==> src/rtl/vram_arbiter.sv <==
// ---------------------------------------------------------------------------
// vram_arbiter
//
// Shares one single-ported VRAM between video scan-out and a CPU draw engine.
// Video always owns the port when it asks for it. The CPU gets read, write
// and XOR (read-modify-write with a collision flag) operations. An optional
// full-screen clear walks every address and writes zero.
//
// Build option:
//   VRAM_CLEAR_EN - when defined, the clear engine (CLR state plus a 13-bit
//                   address counter) is built. When undefined, clr_req is
//                   ignored and clr_busy is tied low.
//
// Ports:
//   clk, reset              - clock and asynchronous active-high reset
//   vid_req                 - video wants a read this cycle
//   vid_hpos, vid_vpos      - video read coordinate
//   vid_pixel               - pixel for the previous cycle's video read, else 0
//   cpu_req                 - draw request, held until cpu_ack
//   cpu_op                  - 00 read, 01 write, 10 XOR, 11 read
//   cpu_hpos, cpu_vpos      - draw coordinate
//   cpu_wdata               - draw data
//   cpu_ack                 - one-cycle completion pulse
//   cpu_rdata               - old pixel value seen by read / XOR
//   cpu_collision           - XOR hit a set bit of the old pixel
//   clr_req, clr_busy       - clear start pulse and clear-in-progress flag
//   mem_hpos, mem_vpos      - VRAM address
//   mem_we, mem_wdata       - VRAM write strobe and data
//   mem_rdata               - VRAM read data, one cycle after the address
// ---------------------------------------------------------------------------
module vram_arbiter (
    input  logic       clk,
    input  logic       reset,
    input  logic       vid_req,
    input  logic [6:0] vid_hpos,
    input  logic [5:0] vid_vpos,
    output logic [1:0] vid_pixel,
    input  logic       cpu_req,
    input  logic [1:0] cpu_op,
    input  logic [6:0] cpu_hpos,
    input  logic [5:0] cpu_vpos,
    input  logic [1:0] cpu_wdata,
    output logic       cpu_ack,
    output logic [1:0] cpu_rdata,
    output logic       cpu_collision,
    input  logic       clr_req,
    output logic       clr_busy,
    output logic [6:0] mem_hpos,
    output logic [5:0] mem_vpos,
    output logic       mem_we,
    output logic [1:0] mem_wdata,
    input  logic [1:0] mem_rdata
);

    localparam logic [1:0] OP_WRITE = 2'b01;
    localparam logic [1:0] OP_XOR   = 2'b10;

    typedef enum logic [2:0] {
        IDLE,
        RD,
        CAP,
        WR,
        ACK,
        CLR
    } state_t;

    state_t     state;
    state_t     state_next;

    logic [1:0] op_q;
    logic [6:0] hpos_q;
    logic [5:0] vpos_q;
    logic [1:0] wdata_q;
    logic       vid_q;
    logic       clear_start;
    logic       cpu_accept;

`ifdef VRAM_CLEAR_EN
    logic [12:0] clr_addr;

    // A clear can only start from IDLE, so a request arriving while busy
    // or mid-operation simply falls on the floor.
    assign clear_start = clr_req;
    assign clr_busy    = (state == CLR);

    // Linear clear address; it wraps back to 0 after the last pixel, which
    // leaves it ready for the next clear without an explicit reload.
    always_ff @(posedge clk or posedge reset) begin
        if (reset) begin
            clr_addr <= 13'd0;
        end else if (state == CLR && !vid_req) begin
            clr_addr <= clr_addr + 13'd1;
        end
    end
`else
    // Clear engine absent: the request input is kept on the port but is
    // masked off so it can never start anything.
    assign clear_start = clr_req & 1'b0;
    assign clr_busy    = 1'b0;
`endif

    // Clear beats a simultaneous CPU request; the CPU keeps its request
    // high and is picked up when the FSM returns to IDLE.
    assign cpu_accept = (state == IDLE) && !clear_start && cpu_req;

    // State register plus the CPU operand latches and result registers.
    always_ff @(posedge clk or posedge reset) begin
        if (reset) begin
            state         <= IDLE;
            op_q          <= 2'b00;
            hpos_q        <= 7'd0;
            vpos_q        <= 6'd0;
            wdata_q       <= 2'b00;
            vid_q         <= 1'b0;
            cpu_rdata     <= 2'b00;
            cpu_collision <= 1'b0;
        end else begin
            state <= state_next;
            vid_q <= vid_req;
            if (cpu_accept) begin
                op_q          <= cpu_op;
                hpos_q        <= cpu_hpos;
                vpos_q        <= cpu_vpos;
                wdata_q       <= cpu_wdata;
                cpu_collision <= 1'b0;
            end
            // The read issued in the last RD cycle lands here; for XOR the
            // write data is rebuilt in place so WR can reuse the same path.
            if (state == CAP) begin
                cpu_rdata <= mem_rdata;
                if (op_q == OP_XOR) begin
                    wdata_q       <= mem_rdata ^ wdata_q;
                    cpu_collision <= |(mem_rdata & wdata_q);
                end
            end
        end
    end

    // Next-state logic. RD and WR hold while video owns the port so the
    // access is retried on the first free cycle.
    always_comb begin
        state_next = state;
        case (state)
            IDLE: begin
                if (clear_start) begin
                    state_next = CLR;
                end else if (cpu_req) begin
                    state_next = (cpu_op == OP_WRITE) ? WR : RD;
                end
            end
            RD: begin
                if (!vid_req) begin
                    state_next = CAP;
                end
            end
            CAP: begin
                state_next = (op_q == OP_XOR) ? WR : ACK;
            end
            WR: begin
                if (!vid_req) begin
                    state_next = ACK;
                end
            end
            ACK: begin
                state_next = IDLE;
            end
`ifdef VRAM_CLEAR_EN
            CLR: begin
                if (!vid_req && clr_addr == 13'h1fff) begin
                    state_next = IDLE;
                end
            end
`endif
            default: begin
                state_next = IDLE;
            end
        endcase
    end

    // Memory port mux. Video overrides everything, which is what makes the
    // RD/WR stall states safe: the FSM never sees its access go through
    // while vid_req is high.
    always_comb begin
        mem_hpos  = hpos_q;
        mem_vpos  = vpos_q;
        mem_we    = 1'b0;
        mem_wdata = wdata_q;
        if (vid_req) begin
            mem_hpos = vid_hpos;
            mem_vpos = vid_vpos;
        end else begin
            case (state)
                WR: begin
                    mem_we = 1'b1;
                end
`ifdef VRAM_CLEAR_EN
                CLR: begin
                    {mem_vpos, mem_hpos} = clr_addr;
                    mem_we               = 1'b1;
                    mem_wdata            = 2'b00;
                end
`endif
                default: begin
                    mem_we = 1'b0;
                end
            endcase
        end
    end

    assign cpu_ack   = (state == ACK);
    assign vid_pixel = vid_q ? mem_rdata : 2'b00;

endmodule

==> config.mk <==
export PLATFORM = asap7
export DESIGN_NAME = vram_arbiter
export DESIGN_NICKNAME = d
export VERILOG_FILES = /design/src/rtl/vram_arbiter.sv
export SDC_FILE = /design/constraint.sdc
export NUM_CORES = 1
export LEC_CHECK = 0
export BUFFER_PORTS_ARGS = -buffer_cell BUFx2_ASAP7_75t_R
export CORE_MARGIN = 1
export CORE_UTILIZATION = 32
export CORNER = WC
export CTS_CLUSTER_DIAMETER = 8
export DETAILED_ROUTE_END_ITERATION = 8
export PLACE_DENSITY = 0.66
export SLEW_MARGIN = 15
export SYNTH_ARGS = -nofsm -noshare
export SYNTH_HDL_FRONTEND = slang
export SYNTH_SLANG_ARGS = --single-unit
export TNS_END_PERCENT = 30
==> constraint.sdc <==
# times in ps, capacitances in fF
create_clock -name clk -period 554 [get_ports clk]
set_clock_uncertainty 10 [all_clocks]
set_input_delay 55.4 -clock clk [delete_from_list [all_inputs] [get_ports clk]]
set_output_delay 55.4 -clock clk [all_outputs]
set_load 0.5 [all_outputs]
# Word level (Yosys, flattened, before mapping)
# Index checks and enable logic that the tools add are counted.
[totals]
word_cells = 40
out_inout_bits = 23
in_bits = 37
ff_bits = 24
[classes]
n_bitwise = 2
muxes = 17
eq_ne = 9
reduce_logical = 4
[op_table]
columns = ["operator", "n"]
rows = [
  ["$mux W3", 4],
  ["$pmux W3 S4", 1],
  ["$mux W2", 5],
  ["$mux W7", 1],
  ["$eq A3 B2 Y1 const B", 2],
  ["$mux W6", 1],
  ["$ne A2 B2 Y1 const B", 3],
  ["$mux W1", 5],
  ["$eq A3 B1 Y1 const B", 1],
  ["$eq A3 B3 Y1 const B", 1],
  ["$logic_not A3 Y1", 1],
  ["$reduce_and A3 Y1", 1],
  ["$and A2 B2 Y2", 1],
  ["$eq A2 B1 Y1 const B", 1],
  ["$eq A2 B2 Y1 const B", 1],
  ["$reduce_or A2 Y1", 1],
  ["$xor A2 B2 Y2", 1],
  ["$logic_and A1 B1 Y1", 1],
]

# Depth between registers and ports, before layout
# Gate-level depths: netlist (run 1).
[depth]
word_depth = 5
depth_mapped = 7

# Worst setup path after synthesis (run 1)
# OpenSTA, ideal clock, no wires.
[synth_timing]
kind = "register to register"
from = "register state[2]"
to = "register op_q[1]"
path_slack_ps = 168.4
required_ps = 509.9
arrival_ps = 341.5
stages_incl_launch_ff = 8
synth_period_minus_slack_ps = 385.6
cell_sequence = "DFFASRHQNx1 BUFx6f NAND2x1 OR3x1 BUFx3 BUFx3 NAND2x1 OA21x2"
[synth_via]
elab_chain_cells = 2
[synth_rtl]
columns = ["element", "line_no", "rtl"]
rows = [
  ["from (decl)", "67", "state_t state;"],
  ["from (signal assigned)", "118", "state <= state_next;"],
  ["$logic_not A3 Y1", "104", "assign cpu_accept = (state == IDLE) && !clear_start && cpu_req;"],
  ["$logic_and A1 B1 Y1", "104", ""],
  ["to (signal assigned)", "121", "op_q <= cpu_op;"],
  ["to (decl)", "70", "logic [1:0] op_q;"],
]
# Every way passes these cells.
# A chain may end at the register's enable or synchronous reset.

# Final worst setup path (run 1)
[layout_timing]
from = "register state[2]"
to = "output port mem_we"
[layout_via]
elab_chain_cells = 3
[layout_rtl]
columns = ["element", "line_no", "rtl"]
rows = [
  ["$eq A3 B2 Y1", "192", "case (state)"],
  ["$mux W1", "192", ""],
  ["$mux W1", "188", "if (vid_req) begin"],
  ["to (decl)", "50", "output logic mem_we,"],
]
# Every way passes these cells.

==> impl_summary.log, run 1 <==
[metrics] status: completed
[metrics] share of power burned in the clock network: 10.4%
[metrics] detailed-route via count: 1576
[metrics] die outline height: 9.86 um
[metrics] number of global-route vias before repair: 1552
[metrics] Top Layer Used: M5
[metrics] wire length after detailed routing: 397 um
[metrics] number of DRC markers after the initial detailed-route iteration: 48
[metrics] DRC violation count after routing: 0
[metrics] class of the most critical setup path: register to primary output
[metrics] I/O Pins: 60
[metrics] pin count of the biggest net entering global routing: 30
[metrics] post-synth cell types: 25
[metrics] Int Power: 134 uW
[metrics] largest area contributor in the synthesized netlist: DFFASRHQNx1_ASAP7_75t_R
[metrics] proportion of synthesized chip area in sequential cells: 46.1%
[metrics] startpoint type of the worst setup path: register
[metrics] synthesized netlist cell count: 144
[metrics] worst-path cell chain: BUFx2, INVx4, OR4x2, INVx1, BUFx2
[metrics] Fill cells: 335
[metrics] critical path startpoint: state[2]
[metrics] Core ar.: 59.2 um2
[metrics] Top FF cell, synth: DFFASRHQNx1_ASAP7_75t_R
[metrics] crit end category: primary output
[metrics] period utilization: 74.9%
[metrics] floorplan row count: 28
[metrics] HPWL reported at the end of detailed placement: 305 um
[metrics] total congestion overflow after global routing: 0
[metrics] global placer's final weighted congestion: 0.504
[metrics] switching fraction of total power: 33.4%
[metrics] setup tns final: 0 ps
[metrics] Final Critical Period: 415 ps
[metrics] leading cell type in the layout, fill and taps excluded: BUFx2_ASAP7_75t_R
[metrics] Gate power share: 48.4%
[metrics] DIE WIDTH: 9.86 um
[metrics] largest family of logic cells by synthesized area: simple AND/OR/NAND/NOR gates
[metrics] Setup crit end: mem_we
[metrics] Peak Freq: 2.41 GHz
[metrics] power density of the placed cells: 7400 nW/um2
[metrics] average cell area after synthesis: 0.137 um2
[metrics] portion of total power attributed to sequential cells: 41.2%
[metrics] path depth of the worst reg2reg path: 5
[metrics] post-route antenna net violation count: 0
[metrics] M3 WL: 190 um
[metrics] r2r endpoint: hpos_q[1]
[metrics] Worst Tran Pin Value: 191 ps
[metrics] leading post-synthesis cells by cell area: DFFASRHQNx1_ASAP7_75t_R, OA21x2_ASAP7_75t_R, NAND2x1_ASAP7_75t_R
[metrics] net total in the final layout: 275
[metrics] sw power: 67.6 uW
[metrics] M4 wire len: 24 um
[metrics] highest net fanout along the worst path: 6
[metrics] Port Buf Inserts: 57
[metrics] Max Cap Viol: 0
[metrics] count of final hold-check violations: 0
[metrics] Data required, critical path: 489 ps
[metrics] warnings from Yosys: 1
[metrics] Crit path arrival time: 350 ps
[metrics] First-pass DRT Iterations: 2
[metrics] fraction of the mapped netlist area in simple logic gates: 23.5%
[metrics] total stage count of the critical path: 5
[metrics] count of inserted antenna diode cells: 0
[metrics] worst slack on hold paths: 11.1 ps
[metrics] Hold/Removal Path Class: input port to register
[metrics] fraction of final layout cells sized beyond drive strength 1: 48.9%
[metrics] VDD IR max: 0.00158 V
[metrics] footprint of the multi-input gates: 8.72 um2
[metrics] Max stage delay on crit path: 103 ps
[metrics] buffer levels on the longest clock path: 2
[metrics] Die ar.: 97.2 um2
[metrics] Starting Density: 33.4%
[metrics] number of buffers inserted during clock tree synthesis: 3
[metrics] detail-routed net length per standard cell: 1.35 um
[metrics] GR Util All Layers: 5.21%
[metrics] flop2flop setup slack: 144 ps
[metrics] cell repeated most along the worst path: BUFx2_ASAP7_75t_R
[metrics] insertion delay to the later sink of the worst-skew pair: 72 ps
[metrics] Post-CTS Setup Repair Bufs: 0
[metrics] Final Max Slew Viols: 0
[metrics] DR vias/cell: 5.38
[metrics] XOR/XNOR Fraction of Synth Area: 0%
[metrics] Syn-to-layout area delta: 38.3%
[metrics] synthesis-stage register bit count: 24
[metrics] wire length of the first global-routing pass: 667 um
[metrics] startpoint of the tightest hold check path: vid_req
[metrics] number of clock sinks: 24
[metrics] Slew headroom: 40.4%
[metrics] Leakage Power: 0.247 uW
[metrics] number of buffer and inverter stages on the critical path: 4
[metrics] clock-pin transition on the worst setup and hold timing paths: 60 ps
[metrics] Async SR Flop Fraction: 100%
[metrics] TritonCTS clock tree: done
[metrics] highest-count cells in the layout ignoring fill and taps: BUFx2_ASAP7_75t_R, NAND2x1_ASAP7_75t_R, DFFASRHQNx1_ASAP7_75t_R, TIEHIx1_ASAP7_75t_R, OA21x2_ASAP7_75t_R
[metrics] share of synthesized cell area in full adder, half adder and majority cells: 0%
[metrics] top cell family by delay on the critical path: buffers and inverters
[metrics] root buf cell: BUFx2_ASAP7_75t_R
[metrics] post-synthesis instance area: 19.8 um2
[metrics] startpoint of the worst register-to-register path: state[1]
[metrics] number of H-tree levels: 1
[metrics] crit path max-delay cell type: DFFASRHQNx1_ASAP7_75t_R
[metrics] M2 Routed Length: 146 um
[metrics] RSZ-0062 raised after global routing: false
[metrics] share of the synthesized area in the top cell type: 46.1%
[metrics] Storage cell area: 9.10 um2
[metrics] area fraction in compound gates after synthesis: 20.7%
[metrics] Final Setup Violations: 0
## metal layers
| metal | GRT usage [%] | up-vias |
|---|---|---|
| M5 | 3.17 | 0 |
| M4 | 1.54 | 44 |
| M1 | - | 624 |
| M7 | 0 | - |
| M3 | 10.3 | 91 |
| M2 | 10.6 | 817 |
| M6 | 0 | 0 |
## final cells by class
| type | count | area share [%] |
|---|---|---|
| Clock buffer | 4 | 1.44 |
| Inverter | 15 | 2.67 |
| Multi-Input combinational cell | 92 | 31.9 |
| Sequential cell | 24 | 33.3 |
| Tap cell | 56 | 5.98 |
| Tie cell | 25 | 4.00 |
| Timing Repair Buffer | 77 | 20.7 |
## Yosys cell counts, types with 3 or more instances
cell type	n
DFFASRHQNx1_ASAP7_75t_R	24
NAND2x1_ASAP7_75t_R	24
OA21x2_ASAP7_75t_R	21
AO21x1_ASAP7_75t_R	12
INVx1_ASAP7_75t_R	12
NOR2x1_ASAP7_75t_R	12
BUFx2_ASAP7_75t_R	5
OR3x1_ASAP7_75t_R	5
AND2x2_ASAP7_75t_R	4
BUFx6f_ASAP7_75t_R	4
AND3x1_ASAP7_75t_R	3
## stage by stage
step | instance area (um2) | total power (uW) | utilization (%) | cells | setup WS [ps]
finish | 27.3 | 202 | 46.2 | 293 | 139
global route | 27.3 | 211 | 46.2 | 293 | 124
CTS | 27.2 | 203 | 45.9 | 291 | 133
detailed placement | 25.7 | 181 | 43.4 | 272 | 155
global placement | 25.7 | 181 | 43.4 | 272 | 152
floorplan | 20.8 | 169 | - | 167 | 168
## flip-flops by register name (all words and copies together) (netlist names)
| register | count |
|---|---|
| cpu_collision | 1 |
| vid_q | 1 |
| state | 3 |
| op_q | 2 |
| cpu_rdata | 2 |
| mem_wdata | 2 |
| hpos_q | 7 |
| vpos_q | 6 |
## worst min path at each step
stage | cells after the start | to | slack, ps
final | 1 | vid_q | 11
after global routing | 1 | vid_q | 9
after CTS | 2 | cpu_rdata[0] | 1
after detailed placement | 2 | vpos_q[3] | 86
after global placement | 2 | vpos_q[3] | 86
after floorplan | 0 | vid_q | 27
## power by group through the flow
stage,Clock [uW],Combinational (uW),Sequential [uW]
after floorplan,0,85.5,83.0
after global placement,0,96.1,84.6
after detailed placement,0,96.4,84.9
after CTS,21.6,98.3,83.6
after global routing,22.6,104,84.9
final,20.9,97.9,83.4
## cell families after synthesis
kind of cell / Yosys count
buf+inv: 26
other cells: 2
flops: 24
simple gates: 52
compound gates: 40
## what timing repair did
| action | 4_1_cts | 5_1_grt |
|---|---|---|
| hold buffers | 15 | 2 |
| gates resized for setup | 0 | 0 |
| hold endpoints to repair | 23 | 2 |
(Power assumes the default switching activity.)
==> run 2: changes to the inputs <==
- clock period: 554 -> 420 ps (I/O delays scaled with it)
==> run 2 against run 1 <==
  * Cell count increased by 1.0%
  * Via count rose by 1.4%
  * Global-route usage barely moved
  * Largest cell class unchanged
  * Highest routed layer unchanged
==> impl_summary.log, run 2 (synthesized netlist as in run 1, its figures left out) <==
[metrics] Peak Freq: 2.60 GHz
[metrics] worst slack on hold paths: 7.27 ps
[metrics] number of global-route vias before repair: 1606
[metrics] count of final hold-check violations: 0
[metrics] Leakage Power: 0.251 uW
[metrics] fraction of final layout cells sized beyond drive strength 1: 49.6%
[metrics] startpoint type of the worst setup path: register
[metrics] detail-routed net length per standard cell: 1.33 um
[metrics] number of DRC markers after the initial detailed-route iteration: 12
[metrics] Port Buf Inserts: 57
[metrics] DRC violation count after routing: 0
[metrics] number of buffers inserted during clock tree synthesis: 3
[metrics] Worst Tran Pin Value: 175 ps
[metrics] Max Cap Viol: 0
[metrics] Regs by FF count: hpos_q x7, vpos_q x6, state x3
[metrics] leading cell type in the layout, fill and taps excluded: BUFx2_ASAP7_75t_R
[metrics] status: completed
[metrics] global placer's final weighted congestion: 0.515
[metrics] critical path startpoint: state[1]
[metrics] Hold/Removal Path Class: input port to register
[metrics] count of inserted antenna diode cells: 0
[metrics] VDD IR max: 0.00214 V
[metrics] power density of the placed cells: 9500 nW/um2
[metrics] M4 wire len: 28 um
[metrics] DR vias/cell: 5.40
[metrics] M2 Routed Length: 139 um
[metrics] cell repeated most along the worst path: NAND2x1_ASAP7_75t_R
[metrics] share of power burned in the clock network: 8.0%
[metrics] switching fraction of total power: 34.0%
[metrics] period utilization: 91.5%
[metrics] highest net fanout along the worst path: 28
[metrics] highest-count cells in the layout ignoring fill and taps: BUFx2_ASAP7_75t_R, NAND2x1_ASAP7_75t_R, DFFASRHQNx1_ASAP7_75t_R, TIEHIx1_ASAP7_75t_R, OA21x2_ASAP7_75t_R
[metrics] crit path max-delay cell type: DFFASRHQNx1_ASAP7_75t_R
[metrics] post-layout power: 262 uW
[metrics] Final Setup Violations: 0
[metrics] crit end category: register
[metrics] minimum setup slack after placement: 48.4 ps
[metrics] startpoint of the tightest hold check path: cpu_hpos[6]
[metrics] worst-path cell chain: NAND2x1, OR3x1, BUFx6f, NAND2x1, OA21x2
[metrics] Worst Setup Slack, final: 35.9 ps
[metrics] Die ar.: 97.2 um2
[metrics] setup tns final: 0 ps
[metrics] number of buffer and inverter stages on the critical path: 1
[metrics] M3 WL: 186 um
[metrics] post-route antenna net violation count: 0
[metrics] Fill cells: 348
[metrics] I/O Pins: 60
[metrics] Starting Density: 33.4%
[metrics] GR Util All Layers: 5.20%
[metrics] largest register by flop count: hpos_q
[metrics] top cell family by delay on the critical path: flip-flops
[metrics] Slew headroom: 45.2%
[metrics] RSZ-0062 raised after global routing: false
[metrics] net total in the final layout: 279
[metrics] root buf cell: BUFx2_ASAP7_75t_R
[metrics] Crit path arrival time: 420 ps
[metrics] buffer levels on the longest clock path: 2
[metrics] total congestion overflow after global routing: 0
[metrics] DIE WIDTH: 9.86 um
[metrics] Gate power share: 49.9%
[metrics] floorplan row count: 28
[metrics] Core ar.: 59.2 um2
[metrics] detailed-route via count: 1598
[metrics] sw power: 88.9 uW
[metrics] die outline height: 9.86 um
[metrics] number of H-tree levels: 1
[metrics] HPWL reported at the end of detailed placement: 318 um
[metrics] clock-pin transition on the worst setup and hold timing paths: 61 ps
[metrics] Int Power: 173 uW
[metrics] wire length of the first global-routing pass: 658 um
[metrics] insertion delay to the later sink of the worst-skew pair: 72 ps
[metrics] final core area utilization: 46.6%
[metrics] Final Max Slew Viols: 0
[metrics] startpoint of the worst register-to-register path: state[1]
[metrics] pin count of the biggest net entering global routing: 29
[metrics] wire length after detailed routing: 395 um
[metrics] number of clock sinks: 24
[metrics] Max stage delay on crit path: 129 ps
[metrics] TritonCTS clock tree: done
[metrics] Final Critical Period: 384 ps
[metrics] Syn-to-layout area delta: 39.5%
[metrics] max FFs per register: 7
[metrics] Data required, critical path: 456 ps
[metrics] class of the most critical setup path: register to register
[metrics] portion of total power attributed to sequential cells: 42.1%
[metrics] First-pass DRT Iterations: 2
## run 2: changes by cell type in the layout (fill, tap and decap cells not counted)
cell,before,now
BUFx3_ASAP7_75t_R,0,1
BUFx6f_ASAP7_75t_R,0,2
BUFx8_ASAP7_75t_R,1,0
BUFx5_ASAP7_75t_R,1,0
BUFx2_ASAP7_75t_R,79,81
## run 2: what timing repair did
item / CTS / global route
endpoints found under the setup margin: 0 / 0
setup buffers: 0 / 0
resized for setup: 0 / 0
endpoints found under the hold margin: 29 / 1
hold buffers: 18 / 1
## run 2: tightest hold or removal path: stages
cell,delay [ps]
BUFx2_ASAP7_75t_R,23
BUFx2_ASAP7_75t_R,26
OA21x2_ASAP7_75t_R,34
## run 2: layer usage
layer	vias to the layer above	global-route usage, %	part of all wire [%]
M6	0	0	0
M3	88	10.1	47
M4	46	1.41	7.1
M5	0	3.77	10
M1	631	-	-
M7	-	0	0
M2	833	10.3	35
## run 2: cell type report
type / count / area [um2] / share of cell area, %
Clock buffer: 3 / 0.219 / 0.794
Sequential cell: 24 / 9.10 / 33.0
Timing Repair Buffer: 81 / 6.07 / 22.0
Multi-Input combinational cell: 92 / 8.72 / 31.6
Tap cell: 56 / 1.63 / 5.93
Inverter: 15 / 0.729 / 2.65
Tie cell: 25 / 1.09 / 3.97
## run 2: path summary, 6_finish.rpt
kind | to | slack [ps] | cells past startpoint
worst max-delay path | vpos_q[2] | 36 | 5
worst min-delay path | hpos_q[6] | 7 | 3
worst max register to register | vpos_q[2] | 36 | 5
worst min register to register | hpos_q[4] | 93 | 2
max in group asynchronous | hpos_q[0] | 257 | 4
min in group asynchronous | cpu_rdata[1] | 16 | 3
## run 2: metrics by stage
step | std cells | area, um2
4_1_cts | 295 | 27.5
3_3_place_gp | 274 | 26.0
2_1_floorplan | 167 | 20.8
5_1_grt | 296 | 27.6
6_report | 296 | 27.6
3_5_place_dp | 274 | 26.0
## run 2: power groups by stage
| stage | clock, uW | combinational (uW) | sequential [uW] |
|---|---|---|---|
| finish | 20.8 | 131 | 110 |
| global route | 22.8 | 138 | 112 |
| CTS | 21.4 | 132 | 110 |
| detailed placement | 0 | 129 | 112 |
| global placement | 0 | 128 | 112 |
| floorplan | 0 | 113 | 109 |
==> run 3: changes to the inputs <==
- CORE_UTILIZATION: 32 -> 50
- PLACE_DENSITY: 0.66 -> 0.9
==> run 3 against run 2 <==
  * Sequential power is essentially flat
  * Count of clock-buffer cells in the layout did not move
  * Combinational power barely moved
  * Power decreased by 0.30%
  * Clock power is 3% lower
  * Largest power group unchanged
==> impl_summary.log, run 3 (synthesized netlist as in run 1, its figures left out) <==
[metrics] hold depth: 4
[metrics] count of final hold-check violations: 0
[metrics] Slew headroom: 49.8%
[metrics] Syn-to-layout area delta: 37.5%
[metrics] DIE WIDTH: 8.29 um
[metrics] count of inserted antenna diode cells: 0
[metrics] Peak Freq: 2.56 GHz
[metrics] status: completed
[metrics] detailed-route via count: 1599
[metrics] Port Buf Inserts: 57
[metrics] wire length of the first global-routing pass: 650 um
[metrics] path depth of the worst reg2reg path: 4
[metrics] wire length after detailed routing: 391 um
[metrics] Hold EP: op_q[0]
[metrics] highest-count cells in the layout ignoring fill and taps: BUFx2_ASAP7_75t_R, NAND2x1_ASAP7_75t_R, DFFASRHQNx1_ASAP7_75t_R, TIEHIx1_ASAP7_75t_R, OA21x2_ASAP7_75t_R
[metrics] Starting Density: 53.6%
[metrics] HPWL reported at the end of detailed placement: 313 um
[metrics] startpoint of the tightest hold check path: cpu_op[0]
[metrics] clock-pin transition on the worst setup and hold timing paths: 57 ps
[metrics] class of the most critical setup path: register to register
[metrics] highest net fanout along the worst path: 8
[metrics] post-route antenna net violation count: 0
[metrics] # placed instances: 262
[metrics] post-CTS resize count: 0
[metrics] Die ar.: 68.6 um2
[metrics] Final Setup Violations: 0
[metrics] Core ar.: 36.9 um2
[metrics] r2r endpoint: mem_wdata[0]
[metrics] pin count of the biggest net entering global routing: 23
[metrics] Worst Tran Pin Value: 161 ps
[metrics] number of H-tree levels: 1
[metrics] startpoint of the worst register-to-register path: state[0]
[metrics] number of buffers inserted during clock tree synthesis: 3
[metrics] TritonCTS clock tree: done
[metrics] largest register by flop count: hpos_q
[metrics] Hold/Removal Path Class: input port to register
[metrics] number of global-route vias before repair: 1626
[metrics] DRC violation count after routing: 0
[metrics] Max Cap Viol: 0
[metrics] final instance count without filler cells: 284
[metrics] DR vias/cell: 5.63
[metrics] VDD IR max: 0.00299 V
[metrics] Leakage Power: 0.250 uW
[metrics] insertion delay to the later sink of the worst-skew pair: 70 ps
[metrics] crit end category: register
[metrics] minimum setup slack after placement: 34.9 ps
[metrics] root buf cell: BUFx2_ASAP7_75t_R
[metrics] I/O Pins: 60
[metrics] detail-routed net length per standard cell: 1.38 um
[metrics] GR Util All Layers: 7.44%
[metrics] die outline height: 8.29 um
[metrics] Regs by FF count: hpos_q x7, vpos_q x6, state x3
[metrics] fraction of final layout cells sized beyond drive strength 1: 49.6%
[metrics] Worst Setup Slack, final: 29.1 ps
[metrics] First-pass DRT Iterations: 2
[metrics] Data required, critical path: 462 ps
[metrics] total congestion overflow after global routing: 0
[metrics] Crit path arrival time: 433 ps
[metrics] period utilization: 93.1%
[metrics] Final Critical Period: 391 ps
[metrics] RSZ-0062 raised after global routing: false
[metrics] number of clock sinks: 24
[metrics] buffer levels on the longest clock path: 2
[metrics] Final Max Slew Viols: 0
[metrics] power density of the placed cells: 9610 nW/um2
[metrics] startpoint type of the worst setup path: register
[metrics] setup tns final: 0 ps
[metrics] floorplan row count: 22
[metrics] number of DRC markers after the initial detailed-route iteration: 11
[metrics] leading cell type in the layout, fill and taps excluded: BUFx2_ASAP7_75t_R
[metrics] max FFs per register: 7
[metrics] net total in the final layout: 279
[metrics] global placer's final weighted congestion: 0.498
[metrics] flop2flop setup slack: 29 ps
## run 3: cell count changes in the layout (fill, tap and decap cells not counted)
cell                before  now
BUFx6f_ASAP7_75t_R       2    1
BUFx5_ASAP7_75t_R        0    1
BUFx3_ASAP7_75t_R        1    0
BUFx2_ASAP7_75t_R       81   82
## run 3: stage by stage
stage	utilization [%]	hold slack, ps	total power, uW	cell area (um2)
floorplan	-	13.1	222	20.8
global placement	69.3	59.8	238	25.6
detailed placement	69.3	59.8	241	25.6
CTS	73.6	5.03	262	27.2
global route	73.6	3.84	271	27.2
finish	73.6	6.29	261	27.2
## run 3: routing by layer
metal  global-route usage (%)  wire, um
M7                          0         0
M6                          0         0
M5                       6.39        50
M4                       2.44        34
M3                       15.2       189
M2                       12.7       116
## run 3: what timing repair did
action / 4_1_cts / 5_1_grt
hold buffers: 19 / 0
hold endpoints to repair: 28 / 0
setup buffers: 0 / 0
## run 3: final cells by class
type	count	area (um2)
Tap cell	44	1.28
Inverter	15	0.729
Sequential cell	24	9.10
Multi-Input combinational cell	92	8.72
Timing Repair Buffer	81	6.02
Fill cell	210	9.72
Clock buffer	3	0.219
Tie cell	25	1.09
## run 3: worst max-delay path by stage
stage / start / endpoint / depth (start not counted)
global route: state[0] / mem_wdata[0] / 4
detailed placement: state[0] / mem_wdata[0] / 4
CTS: state[0] / mem_wdata[0] / 4
floorplan: state[2] / op_q[1] / 7
global placement: state[0] / mem_wdata[1] / 4
finish: state[0] / mem_wdata[0] / 4
## run 3: power breakdown
group / switching (uW) / leakage [uW] / total (uW) / internal [uW]
clock network: 14.3 / 0.00283 / 20.1 / 5.81
registers: 20.6 / 0.0628 / 111 / 90.4
logic: 53.6 / 0.184 / 130 / 76.1
total: 88.5 / 0.250 / 261 / 172
## run 3: critical path, cell delays in order, from the launching register on
cell and delay (ps):
DFFASRHQNx1_ASAP7_75t_R 110, INVx1_ASAP7_75t_R 39, OR5x1_ASAP7_75t_R 117, NAND2x1_ASAP7_75t_R 45, OA211x2_ASAP7_75t_R 50
